**config.mk**
```make
export PLATFORM = asap7
export DESIGN_NAME = print_scheduler
export DESIGN_NICKNAME = d
export VERILOG_FILES = /design/src/rtl/print_scheduler.sv
export SDC_FILE = /design/constraint.sdc
export NUM_CORES = 1
export LEC_CHECK = 0
export ABC_AREA = 1
export BUFFER_PORTS_ARGS = -buffer_cell BUFx2_ASAP7_75t_R
export CAP_MARGIN = 20
export CORE_AREA = 1 1 17.8 16.3
export CORNER = TC
export CTS_CLUSTER_DIAMETER = 8
export DETAILED_ROUTE_END_ITERATION = 8
export DIE_AREA = 0 0 18.8 17.3
export GPL_TIMING_DRIVEN = 0
export HOLD_SLACK_MARGIN = 6.0
export PLACE_DENSITY = 0.78
export SYNTH_ARGS = -nofsm -noshare
export SYNTH_HDL_FRONTEND = slang
export SYNTH_SLANG_ARGS = --single-unit
```
**constraint.sdc**
```tcl
# times in ps, capacitances in fF
create_clock -name clk -period 320 [get_ports clk]
set_clock_uncertainty 15 [all_clocks]
set_input_delay 48 -clock clk [delete_from_list [all_inputs] [get_ports clk]]
set_output_delay 48 -clock clk [all_outputs]
set_load 1 [all_outputs]
```
**src/rtl/print_scheduler.sv**
```systemverilog
// Print output scheduler: buffers print requests in a small FIFO and presents
// each word on print_dados for at least HOLD_CYCLES cycles.
module print_scheduler #(
  parameter int DATA_W      = 32,
  parameter int DEPTH       = 4,
  parameter int HOLD_CYCLES = 50_000_000,
  parameter int CNT_W       = 26
) (
  input  logic              clk,
  input  logic              rst_n,
  input  logic              print_out,
  input  logic [DATA_W-1:0] Rs,
  output logic              stall,
  output logic [DATA_W-1:0] print_dados,
  output logic              new_value,
  output logic              busy,
  output logic [7:0]        print_count
);

  localparam int AW = $clog2(DEPTH);
  localparam logic [AW:0]      FULL_CNT  = (AW+1)'(DEPTH);
  localparam logic [CNT_W-1:0] HOLD_LOAD = CNT_W'(HOLD_CYCLES - 1);

  typedef enum logic {IDLE, HOLD} state_t;

  state_t            state_q;
  logic [DATA_W-1:0] mem_q [DEPTH];
  logic [AW-1:0]     wptr_q, rptr_q;
  logic [AW:0]       count_q, count_d;
  logic [CNT_W-1:0]  cnt_q;
  logic [DATA_W-1:0] dados_q;
  logic              new_value_q;
  logic [7:0]        print_count_q;
  logic              full, empty, push, pop;

  assign full  = (count_q == FULL_CNT);
  assign empty = (count_q == '0);
  // Full is the registered occupancy, so a same-cycle pop never frees room.
  assign push  = print_out && !full;
  assign pop   = !empty && ((state_q == IDLE) || (cnt_q == '0));

  assign stall       = print_out && full;
  assign busy        = (state_q == HOLD) || !empty;
  assign print_dados = dados_q;
  assign new_value   = new_value_q;
  assign print_count = print_count_q;

  always_comb begin
    count_d = count_q;
    case ({push, pop})
      2'b10:   count_d = count_q + 1'b1;
      2'b01:   count_d = count_q - 1'b1;
      default: count_d = count_q;
    endcase
  end

  always_ff @(posedge clk) begin
    if (push) mem_q[wptr_q] <= Rs;
  end

  always_ff @(posedge clk or negedge rst_n) begin
    if (!rst_n) begin
      wptr_q  <= '0;
      rptr_q  <= '0;
      count_q <= '0;
    end else begin
      if (push) wptr_q <= wptr_q + 1'b1;
      if (pop)  rptr_q <= rptr_q + 1'b1;
      count_q <= count_d;
    end
  end

  always_ff @(posedge clk or negedge rst_n) begin
    if (!rst_n) begin
      state_q       <= IDLE;
      cnt_q         <= '0;
      dados_q       <= '0;
      new_value_q   <= 1'b0;
      print_count_q <= 8'd0;
    end else begin
      new_value_q <= 1'b0;
      if (pop) begin
        dados_q       <= mem_q[rptr_q];
        new_value_q   <= 1'b1;
        print_count_q <= print_count_q + 8'd1;
        cnt_q         <= HOLD_LOAD;
        state_q       <= HOLD;
      end else if (state_q == HOLD) begin
        if (cnt_q != '0) cnt_q   <= cnt_q - 1'b1;
        else             state_q <= IDLE;
      end
    end
  end

endmodule

```
# Yosys cells after proc, flatten, opt, wreduce, memory -nomap -nowiden
# Memories as Yosys holds them, arrays and structs flattened. A register that Yosys moved wholly into a read port is not among the register bits.
# Index checks and enable logic that the tools add are counted.
classes:
  n_addsub: 6
  n_eq_ne: 3
  n_mux: 10
  n_bitwise: 1
  reduce_logical: 15
op_table:
  columns: ["operator", "n"]
  rows:
  - ["two-way mux 26 bit", 3]
  - ["zero test 26 bit", 1]
  - ["nonzero test 26 bit", 1]
  - ["subtractor 26 x 1 -> 26 bit (second input constant)", 1]
  - ["adder 8 x 1 -> 8 bit (second input constant)", 1]
  - ["two-way mux 1 bit", 6]
  - ["case mux 3 bit (2 select lines)", 1]
  - ["nonzero test 2 bit", 3]
  - ["adder 2 x 1 -> 2 bit (second input constant)", 2]
  - ["adder 3 x 1 -> 3 bit (second input constant)", 1]
  - ["== test 3 bit (second input constant)", 1]
  - ["logical AND 1 bit", 3]
  - ["zero test 1 bit", 3]
  - ["zero test 3 bit", 1]
  - ["subtractor 3 x 1 -> 3 bit (second input constant)", 1]
  - ["== test 2 x 1 -> 1 bit (second input constant)", 1]
  - ["== test 2 bit (second input constant)", 1]
  - ["logical OR 1 bit", 2]
  - ["AND reduction 2 bit", 1]
  - ["inverter 1 bit", 1]
word_totals:
  reg_bits: 43
  ram_bits: 128
  in_bits: 35
  out_inout_bits: 43
  n_memories: 1
mem_list:
  columns: ["name", "words", "word_bits", "read_ports", "rd_ports_with_merged_regs", "wr", "line_no", "rtl"]
  rows:
  - ["mem_q", 4, 32, 1, 1, 1, "27", "logic [DATA_W-1:0] mem_q [DEPTH];"]

# Logic depth before layout (Yosys ltp)
# Gate-level depths: netlist of run 1.
depth:
  depth_word: 5
  depth_mapped: 10

# Least setup slack after synthesis of run 1
# No wires, ideal clock.
synth_path:
  path_type: "register to register"
  startpoint: "register cnt_q[2]"
  endpoint: "register cnt_q[5]"
  arrival_time_ps: 294.7
  path_slack_ps: -18.4
  path_stages_with_launch: 10
  period_less_slack_ps: 338.4
  cell_sequence: "DFFASRHQNx1 > NAND2x2 > NOR2x2 > NAND2x2 > OAI21x1 > NAND3x1 > INVx1 > BUFx3 > OA21x2 > OAI21x1"
synth_via:
  elab_chain_cells: 5
synth_lines:
  columns: ["element", "line_no", "rtl"]
  rows:
  - ["start, declared", "30", "logic [CNT_W-1:0] cnt_q;"]
  - ["start signal, assigned", "89", "if (cnt_q != '0) cnt_q <= cnt_q - 1'b1;"]
  - ["branches (longest 5 deep; another with subtractor 26 x 1 -> 26 bit)", null, null]
# Parallel ways; which one is timed is not known. The select of a mux whose other input is x is not followed.
# A chain may end at the register's enable or synchronous reset.

# Worst setup path in the final report of run 1
layout_path:
  startpoint: "register cnt_q[15]"
  endpoint: "register count_q[1]"
layout_via:
  elab_chain_cells: 5
layout_lines:
  columns: ["element", "line_no", "rtl"]
  rows:
  - ["zero test 26 bit (*)", "40", "assign pop = !empty && ((state_q == IDLE) || (cnt_q == '0));"]
  - ["logical OR 1 bit (*)", "40", null]
  - ["logical AND 1 bit (*)", "40", null]
  - ["== test 2 x 1 -> 1 bit / == test 2 bit (equally long branches)", "50", "case ({push, pop})"]
  - ["case mux 3 bit (2 select lines) / nonzero test 2 bit (equally long branches)", null, null]
  - ["end signal, assigned", "69", "count_q <= count_d;"]
  - ["end, declared", "29", "logic [AW:0] count_q, count_d;"]
# Every way passes the cells marked *; elsewhere a longest branch is shown, timed or not.

==> run_results.csv, run 1 <==
group,metric,value,unit
timing,finalSetupViolations,18,
worst_hold_path,min_path_cells,5,
worst_setup_path,critPathCaptureType,"register",
detailed_routing,wl_per_cell,2.049,um
cells_and_area,finalNetCount,1369,
timing,fin_crit_sh,101.5,%
worst_setup_path,path_class,"register to register",
cells_and_area,syn_to_final_growth,26.41,%
place,pre_cts_slack,-41.52,ps
cts,path_clk_slew,16,ps
worst_setup_path,cp.arrival,383,ps
floorplan,die_area,325.2,um2
synth,syn_inst,994,
cts,clock_sinks,203,
cells_and_area,drive_gt1_share,36.98,%
worst_hold_path,hold_path.class,"input pin to register",
timing,clock.fmax,3.077,GHz
worst_setup_path,reg2reg_to,"count_q[1]",
worst_setup_path,cp_max_fo,6,
cells_and_area,layout_common_cells,"AO21x1, BUFx2, DFFHQNx1",
floorplan,io_pins,78,
worst_setup_path,r2r_cells,9,
outcome,outcome,"finished, violations left",
detailed_routing,antenna_left,0,
synth,synthesis.area,136.9,um2
place,portBuffers,77,
grt,first_global_vias,9167,
place,placed_area,150.3,um2
worst_setup_path,r2r_slack,-5,ps
detailed_routing,vias,10080,
timing,rsz0062_at_grt,"true",
synth,postSynthAreaPerCell,0.1377,um2
timing,postLayoutSetupSlackWorst,-4.956,ps
worst_setup_path,r2r-start,"cnt_q[15]",
grt,grt_max_degree,24,
outcome,violations,"negative setup slack",
cts,cts_made_buffers,24,
detailed_routing,drtIter0Drc,154,
detailed_routing,drc_errors,0,
worst_setup_path,startpoint_type,"register",
floorplan,die_x,18.80,um
floorplan,floorplan.initialDensity,54.07,%
grt,grt_usage,11.00,%
cts,clk_latency,96,ps
synth,async_flop_share,36.95,%
synth,synth-seq-cells,203,
cts,htree_num_levels,1,
floorplan,die_h,17.30,um
cells_and_area,diodes,0,
cells_and_area,final_common_cell,"AO21x1",
detailed_routing,drt-pass1-iter-count,4,
cts,cts_tree,"done",
cts,clockBufferDepth,3,
place,gp_congestion,0.5640,
synth,ys_types,28,
synth,yosysSeqAreaShare,48.05,%
timing,hold_viol,0,
power_and_ir_drop,ir_worst_vdd,0.005053,V
timing,worst_pin_slew,87.61,ps
timing,drv_slew,0,
detailed_routing,wl,3.000,mm
worst_hold_path,hp-start,"Rs[10]",
run,maxCapViolCount,0,
cts,root_buffer,"BUFx4",
power_and_ir_drop,leakage,0.1662,uW
synth,yosysWarnings,1,
power_and_ir_drop,power.density,16710,mW/mm2
timing,post-route-min-period,325.0,ps
grt,grt_pass1_wl,4.607,mm
grt,overflow,0,
floorplan,rows,56,
cells_and_area,design_area,173.0,um2
detailed_routing,via_per_inst,6.886,
worst_setup_path,required,378,ps
timing,maxSlewHeadroom,72.62,%
place,hpwl,1.948,mm
floorplan,placeableCoreArea,253.1,um2
worst_hold_path,holdPathEnd,"mem_q[2][10]",
synth,ys.flop_type,"DFFHQNx1",
[flip-flops by register name, indices dropped and copies added, names as in the netlist]
name,count
print_count,8
cnt_q,26
rptr_q,2
mem_q,128
wptr_q,2
print_dados,32
state_q,1
new_value,1
count_q,3
[cells in the mapped netlist (all sizes together), types with 2 or more instances]
master / n / area [um2]
AO21: 220 / 19.25
DFFHQN: 128 / 37.32
NOR2: 115 / 10.29
NAND2: 101 / 9.010
OA21: 85 / 8.675
INV: 82 / 3.587
DFFASRHQN: 75 / 28.43
BUF: 64 / 5.730
AOI21: 27 / 3.149
OAI21: 24 / 2.799
AND2: 23 / 2.012
XOR2: 16 / 2.581
AND3: 8 / 0.8165
NAND3: 8 / 1.283
OR3: 8 / 0.6998
NOR3: 4 / 0.6415
OR2: 2 / 0.1750
OR4: 2 / 0.2041
[kinds of logic (layout without fill, tap and decap cells)]
logic type / count (synthesis) / in the layout / share of synthesized area [%]
compound gates: 356 / 356 / 24.75
xor+xnor: 17 / 17 / 2.003
buf+inv: 146 / 430 / 6.807
flops: 203 / 203 / 48.05
other cells: 1 / 75 / 0.03196
simple gates: 271 / 271 / 18.37
[routing by layer]
metal | up-vias | GRT usage [%] | wire, um
M1 | 3843 | - | -
M2 | 5538 | 27.51 | 1153
M3 | 622 | 22.23 | 1449
M4 | 78 | 1.943 | 325
M5 | 0 | 2.124 | 71
M6 | 0 | 0 | 0
M7 | - | 0 | 0
[timing repair]
item	in CTS	in global routing
setup endpoints to repair	186	177
setup buffers	29	21
gates resized for setup	40	53
gates cloned	2	5
hold buffers	104	0
pin swaps	13	12
endpoints found under the hold margin	185	0
[cell type report]
class | count | area [um2]
Buffer | 63 | 8.311
Clock buffer | 42 | 5.817
Clock inverter | 2 | 0.1166
Fill cell | 1262 | 80.10
Inverter | 82 | 3.660
Multi-Input combinational cell | 644 | 62.74
Sequential cell | 203 | 65.76
Tap cell | 112 | 3.266
Tie cell | 75 | 3.281
Timing Repair Buffer | 241 | 20.06
[report_power, final]
part,switching (uW),leakage [uW],internal [uW]
logic,408,0.115,574
registers,174,0.0432,1140
clock network,265,0.00757,329
[stage by stage]
step / hold slack, ps / utilization [%] / instances / TNS (ps) / total power [uW]
after floorplan: 11.84 / - / 1068 / -93.92 / 2067
after global placement: 41.18 / 59.03 / 1257 / -2324 / 2156
after detailed placement: 41.91 / 59.37 / 1260 / -2791 / 2169
after CTS: 10.66 / 66.50 / 1439 / -63.91 / 2815
after global routing: 8.451 / 68.35 / 1464 / -341.8 / 2972
final: 13.34 / 68.35 / 1464 / -36.23 / 2892
[worst max-delay path, stage by stage, from the launching register on]
cell and delay, ps:
DFFASRHQNx1 76, NAND2x1 21, NOR2x1 19, NAND2x1 23, OAI21x1 23, NAND3x1 30, BUFx6f 32, XOR2x1 31
NOR2x1 16, NOR2x1 13
[how the worst max path moves through the flow]
| stage | startpoint | to | slack (ps) | cells past startpoint |
|---|---|---|---|---|
| final | cnt_q[15] | count_q[1] | -5 | 9 |
| after detailed placement | cnt_q[2] | print_dados[15] | -42 | 9 |
| after global routing | cnt_q[10] | count_q[1] | -13 | 9 |
| after floorplan | cnt_q[2] | cnt_q[5] | -15 | 9 |
| after global placement | cnt_q[2] | print_dados[15] | -37 | 9 |
| after CTS | cnt_q[13] | count_q[1] | -7 | 9 |
(Power assumes the default switching activity.)
==> run 2, diff against run 1 <==
==> config.mk (replaced) <==
export PLATFORM = asap7
export DESIGN_NAME = print_scheduler
export DESIGN_NICKNAME = d
export VERILOG_FILES = /design/src/rtl/print_scheduler.sv
export SDC_FILE = /design/constraint.sdc
export NUM_CORES = 1
export LEC_CHECK = 0
export ABC_AREA = 1
export CAP_MARGIN = 20
export CORE_AREA = 1 1 17.5 16.1
export CORNER = TC
export CTS_CLUSTER_DIAMETER = 8
export DETAILED_ROUTE_END_ITERATION = 8
export DIE_AREA = 0 0 18.5 17.1
export DONT_BUFFER_PORTS = 1
export GPL_TIMING_DRIVEN = 0
export HOLD_SLACK_MARGIN = 6.0
export PLACE_DENSITY = 0.77
export SYNTH_ARGS = -nofsm -noshare
export SYNTH_HDL_FRONTEND = slang
export SYNTH_SLANG_ARGS = --single-unit
==> run_results.csv, run 2 (same netlist as run 1, synthesis figures left out) <==
group,metric,value,unit
outcome,outcome,"finished, violations left",
outcome,violations,"negative setup slack",
cts,cts_tree,"done",
cells_and_area,diodes,0,
cells_and_area,finalNetCount,1335,
cts,clk_latency,98,ps
cells_and_area,drive_gt1_share,34.65,%
power_and_ir_drop,power.density,17030,mW/mm2
detailed_routing,drc_errors,0,
worst_setup_path,critPathCaptureType,"register",
grt,first_global_vias,9102,
cells_and_area,final_core_util,68.80,%
cts,htree_num_levels,1,
run,maxCapViolCount,0,
detailed_routing,drtIter0Drc,194,
timing,drv_slew,0,
cells_and_area,syn_to_final_growth,22.95,%
worst_setup_path,cp.arrival,384,ps
cells_and_area,final_common_cell,"AO21x1",
power_and_ir_drop,ir_worst_vdd,0.006393,V
timing,fin_crit_sh,100.8,%
power_and_ir_drop,p_total,2865,uW
place,hpwl,1.894,mm
detailed_routing,wl_m4,327,um
grt,grt_usage,11.14,%
worst_setup_path,path_buf_inv,1,
timing,post-route-min-period,322.6,ps
detailed_routing,vias,9849,
timing,clock.fmax,3.100,GHz
worst_hold_path,hp-start,"Rs[18]",
place,gp_congestion,0.5625,
cts,path_clk_slew,16,ps
floorplan,die_area,316.4,um2
cts,cts_made_buffers,25,
detailed_routing,wl_per_cell,2.101,um
worst_setup_path,crit_start,"cnt_q[22]",
floorplan,placeableCoreArea,244.6,um2
worst_setup_path,path_common_cell,"NOR2x1",
timing,postLayoutSetupSlackWorst,-2.609,ps
timing,worst_pin_slew,184.2,ps
cts,root_buffer,"BUFx4",
floorplan,die_x,18.50,um
detailed_routing,route.layer.m2.wl,1.123,mm
place,portBuffers,0,
grt,grt_pass1_wl,4.617,mm
timing,hold_slack,11.37,ps
cells_and_area,layout_common_cells,"AO21x1, BUFx2, DFFHQNx1",
detailed_routing,drt-pass1-iter-count,4,
worst_setup_path,critical_path.slowest_cell,"DFFASRHQNx1",
worst_hold_path,hold_path.class,"input pin to register",
cts,clockBufferDepth,3,
detailed_routing,antenna_left,0,
cells_and_area,largest-register,"mem_q",
floorplan,io_pins,78,
detailed_routing,wl,3.002,mm
timing,rsz0062_at_grt,"true",
worst_setup_path,path_delay_family,"simple AND/OR/NAND/NOR gates",
worst_setup_path,startpoint_type,"register",
floorplan,rows,55,
cells_and_area,design_area,168.3,um2
floorplan,floorplan.initialDensity,55.96,%
worst_setup_path,required,381,ps
power_and_ir_drop,leakage,0.1560,uW
worst_setup_path,cp_max_fo,5,
place,placed_area,143.7,um2
worst_setup_path,path_cells,"NAND2x1 > NOR2x1 > NAND2x1 > OAI21x1 > NAND3x2 > BUFx6f > XOR2x1 > NOR2x1 > NOR2x1",
cts,clock_sinks,203,
cells_and_area,largest_register_ffs,128,
grt,overflow,0,
timing,hold_viol,0,
grt,grt_max_degree,76,
timing,maxSlewHeadroom,42.44,%
worst_setup_path,max_stage_delay,72,ps
floorplan,die_h,17.10,um
detailed_routing,wl_m3,1.472,mm
worst_setup_path,path_class,"register to register",
detailed_routing,via_per_inst,6.892,
worst_setup_path,r2r-start,"cnt_q[22]",
timing,finalSetupViolations,5,
## run 2: final cells by class
| type | count | area [um2] |
|---|---|---|
| Tap cell | 110 | 3.208 |
| Sequential cell | 203 | 65.76 |
| Fill cell | 1231 | 76.31 |
| Multi-Input combinational cell | 644 | 62.05 |
| Inverter | 82 | 3.660 |
| Tie cell | 75 | 3.281 |
| Clock inverter | 3 | 0.4957 |
| Clock buffer | 43 | 5.978 |
| Timing Repair Buffer | 206 | 16.74 |
| Buffer | 63 | 7.100 |
## run 2: worst min-delay path, cell delays in order
cell,delay [ps]
BUFx2,15
BUFx2,17
BUFx2,17
BUFx2,20
AO21x1,21
## run 2: worst paths after layout
| check | to | depth (start not counted) | slack, ps |
|---|---|---|---|
| max | count_q[1] | 9 | -3 |
| max reg2reg | count_q[1] | 9 | -3 |
| min reg2reg | cnt_q[23] | 1 | 41 |
| min in group asynchronous | print_dados[19] | 6 | 12 |
| min | mem_q[2][18] | 5 | 11 |
| max in group asynchronous | new_value | 6 | 206 |
## run 2: per-stage QoR
stage               setup WS, ps  cells  TNS (ps)
floorplan                 -14.67   1068    -93.92
CTS                        1.820   1396         0
global placement          -35.83   1178     -2346
finish                    -2.609   1429    -5.625
detailed placement        -36.65   1178     -2959
global route              -7.771   1429    -132.6
## run 2: what timing repair did
item	4_1_cts	5_1_grt
setup buffers	31	30
pin swaps	15	16
endpoints found under the hold margin	208	3
endpoints found under the setup margin	193	170
hold buffers	140	1
gates cloned	1	3
## run 2: power breakdown
group	total [uW]	internal, uW	switching, uW
Sequential	1310	1140	166
Clock	616	341	275
Combinational	942	543	400
Total	2870	2020	841
## run 2: routing by layer
metal | track usage [%] | vias to the layer above | share of wire, %
M1 | - | 3774 | -
M2 | 27.53 | 5383 | 37
M3 | 22.59 | 601 | 49
M4 | 2.190 | 91 | 11
M5 | 2.050 | 0 | 2.6
M6 | 0 | 0 | 0
M7 | 0 | - | 0
==> run 3, diff against run 2 <==
--- a/config.mk
+++ b/config.mk
@@ -7,15 +7,15 @@
 export LEC_CHECK = 0
 export ABC_AREA = 1
 export CAP_MARGIN = 20
-export CORE_AREA = 1 1 17.5 16.1
+export CORE_AREA = 1 1 18.6 17
 export CORNER = TC
 export CTS_CLUSTER_DIAMETER = 8
 export DETAILED_ROUTE_END_ITERATION = 8
-export DIE_AREA = 0 0 18.5 17.1
+export DIE_AREA = 0 0 19.6 18
 export DONT_BUFFER_PORTS = 1
 export GPL_TIMING_DRIVEN = 0
 export HOLD_SLACK_MARGIN = 6.0
-export PLACE_DENSITY = 0.77
+export PLACE_DENSITY = 0.69
 export SYNTH_ARGS = -nofsm -noshare
 export SYNTH_HDL_FRONTEND = slang
 export SYNTH_SLANG_ARGS = --single-unit
==> run_results.csv, run 3 (same netlist as run 1, synthesis figures left out) <==
group,metric,value,unit
worst_setup_path,r2r_cells,9,
place,numPlacedInstances,1184,
worst_setup_path,path_delay_family,"simple AND/OR/NAND/NOR gates",
detailed_routing,wl,3.014,mm
floorplan,floorplan.initialDensity,49.80,%
cts,cts_made_buffers,25,
worst_setup_path,startpoint_type,"register",
timing,rsz0062_at_grt,"true",
cells_and_area,drive_gt1_share,33.46,%
timing,clock.fmax,3.144,GHz
worst_setup_path,path_cells,"NAND2x1 > NOR2x1 > NAND2x1 > OAI21x1 > NAND3x1 > BUFx6f > XOR2x1 > NOR2x1 > NOR2x1",
cts,clockBufferDepth,3,
cells_and_area,final_common_cell,"AO21x1",
worst_setup_path,path_class,"register to register",
timing,post-route-min-period,318.0,ps
cts,root_buffer,"BUFx4",
cells_and_area,finalNetCount,1314,
cts,clk_latency,98,ps
cts,path_clk_slew,17,ps
worst_setup_path,max_stage_delay,66,ps
timing,finalSetupViolations,0,
cells_and_area,layoutNonFillerInstCount,1413,
floorplan,die_area,352.8,um2
detailed_routing,drc_errors,0,
worst_hold_path,hold_path.class,"input pin to async pin",
cells_and_area,fill_cells,1483,
cells_and_area,largest_register_ffs,128,
detailed_routing,antenna_left,0,
outcome,outcome,"finished, violations left",
cells_and_area,seq_area,65.76,um2
detailed_routing,drt-pass1-iter-count,4,
cts,htree_num_levels,1,
timing,hold_slack,-2.514,ps
power_and_ir_drop,ir_worst_vdd,0.004879,V
cts,cts_tree,"done",
worst_setup_path,cp.arrival,377,ps
worst_setup_path,path_buf_inv,1,
grt,grt_pass1_wl,4.648,mm
cells_and_area,syn_to_final_growth,21.70,%
cells_and_area,multi_input_area,62.05,um2
detailed_routing,drtIter0Drc,162,
grt,overflow,0,
worst_setup_path,cp_max_fo,10,
cts,clock_sinks,203,
timing,fin_crit_sh,99.38,%
place,portBuffers,0,
timing,maxSlewHeadroom,26.24,%
floorplan,rows,58,
floorplan,placeableCoreArea,274.8,um2
floorplan,die_h,18,um
worst_setup_path,critical_path.slowest_cell,"DFFASRHQNx1",
worst_setup_path,cp.depth,9,
place,hpwl,1.943,mm
worst_setup_path,critPathCaptureType,"register",
run,maxCapViolCount,0,
grt,grt_max_degree,76,
floorplan,io_pins,78,
worst_setup_path,path_common_cell,"NOR2x1",
cells_and_area,largest-register,"mem_q",
timing,drv_slew,0,
power_and_ir_drop,power.density,17120,mW/mm2
power_and_ir_drop,p_total,2851,uW
timing,hold_viol,1,
detailed_routing,via_per_inst,6.930,
cells_and_area,layout_common_cells,"AO21x1, BUFx2, DFFHQNx1",
cells_and_area,diodes,0,
cells_and_area,design_area,166.6,um2
power_and_ir_drop,leakage,0.1528,uW
timing,worst_pin_slew,236.0,ps
place,placed_area,143.9,um2
place,gp_congestion,0.5539,
grt,grt_usage,10.29,%
outcome,violations,"negative hold slack",
floorplan,die_x,19.60,um
detailed_routing,vias,9792,
worst_setup_path,required,379,ps
detailed_routing,wl_per_cell,2.133,um
grt,first_global_vias,8821,
[run 3: cell count changes in the layout (fill, tap and decap cells not counted), sizes merged]
cell     before  now
CKINVDC       1    0
BUF         312  292
INV          84   83
[run 3: metal layers]
layer	wire length (um)	track usage, %	vias up
M1	-	-	3732
M2	1232	25.59	5465
M3	1425	20.64	514
M4	263	1.977	81
M5	93	2.084	0
M6	0	0	0
M7	0	0	-
[run 3: final timing paths]
check                          start         endpoint  slack, ps
max                        cnt_q[11]       count_q[1]          2
min reg2reg                cnt_q[25]        cnt_q[25]         41
min                            rst_n  print_dados[20]         -3
min in group clk           print_out        wptr_q[1]          9
max in group asynchronous      rst_n  print_dados[18]        205
max reg2reg                cnt_q[11]       count_q[1]          2
[run 3: metrics by stage]
stage | TNS, ps | utilization (%) | setup WS (ps)
after floorplan | -93.92 | - | -14.67
after global placement | -2635 | 52.37 | -38.82
after detailed placement | -3149 | 52.37 | -43.09
after CTS | -1.852 | 59.61 | -1.730
after global routing | -56.67 | 60.60 | -7.712
final | 0 | 60.60 | 1.971
[run 3: tightest hold or removal path: stages]
cell and delay [ps]:
BUFx2 13, BUFx2 15, BUFx2 16, BUFx8 20, BUFx8 29
[run 3: power breakdown]
group,switching [uW],internal [uW]
sequential,166,1140
combinational,391,530
clock,266,356
[run 3: layout make-up]
type | count | share of cell area [%]
multi-input combinational | 644 | 37.25
sequential | 203 | 39.48
timing repair buffer | 184 | 8.788
inverter | 82 | 2.188
clock inverter | 1 | 0.04377
tie | 75 | 1.970
tap | 116 | 2.031
clock buffer | 44 | 3.755
buffer | 64 | 4.491
[run 3: what timing repair did]
item / CTS / global route
hold endpoints to repair: 208 / 0
setup buffers: 25 / 19
hold buffers: 139 / 0
cloned: 0 / 1
pin swaps: 11 / 12
setup endpoints to repair: 192 / 131
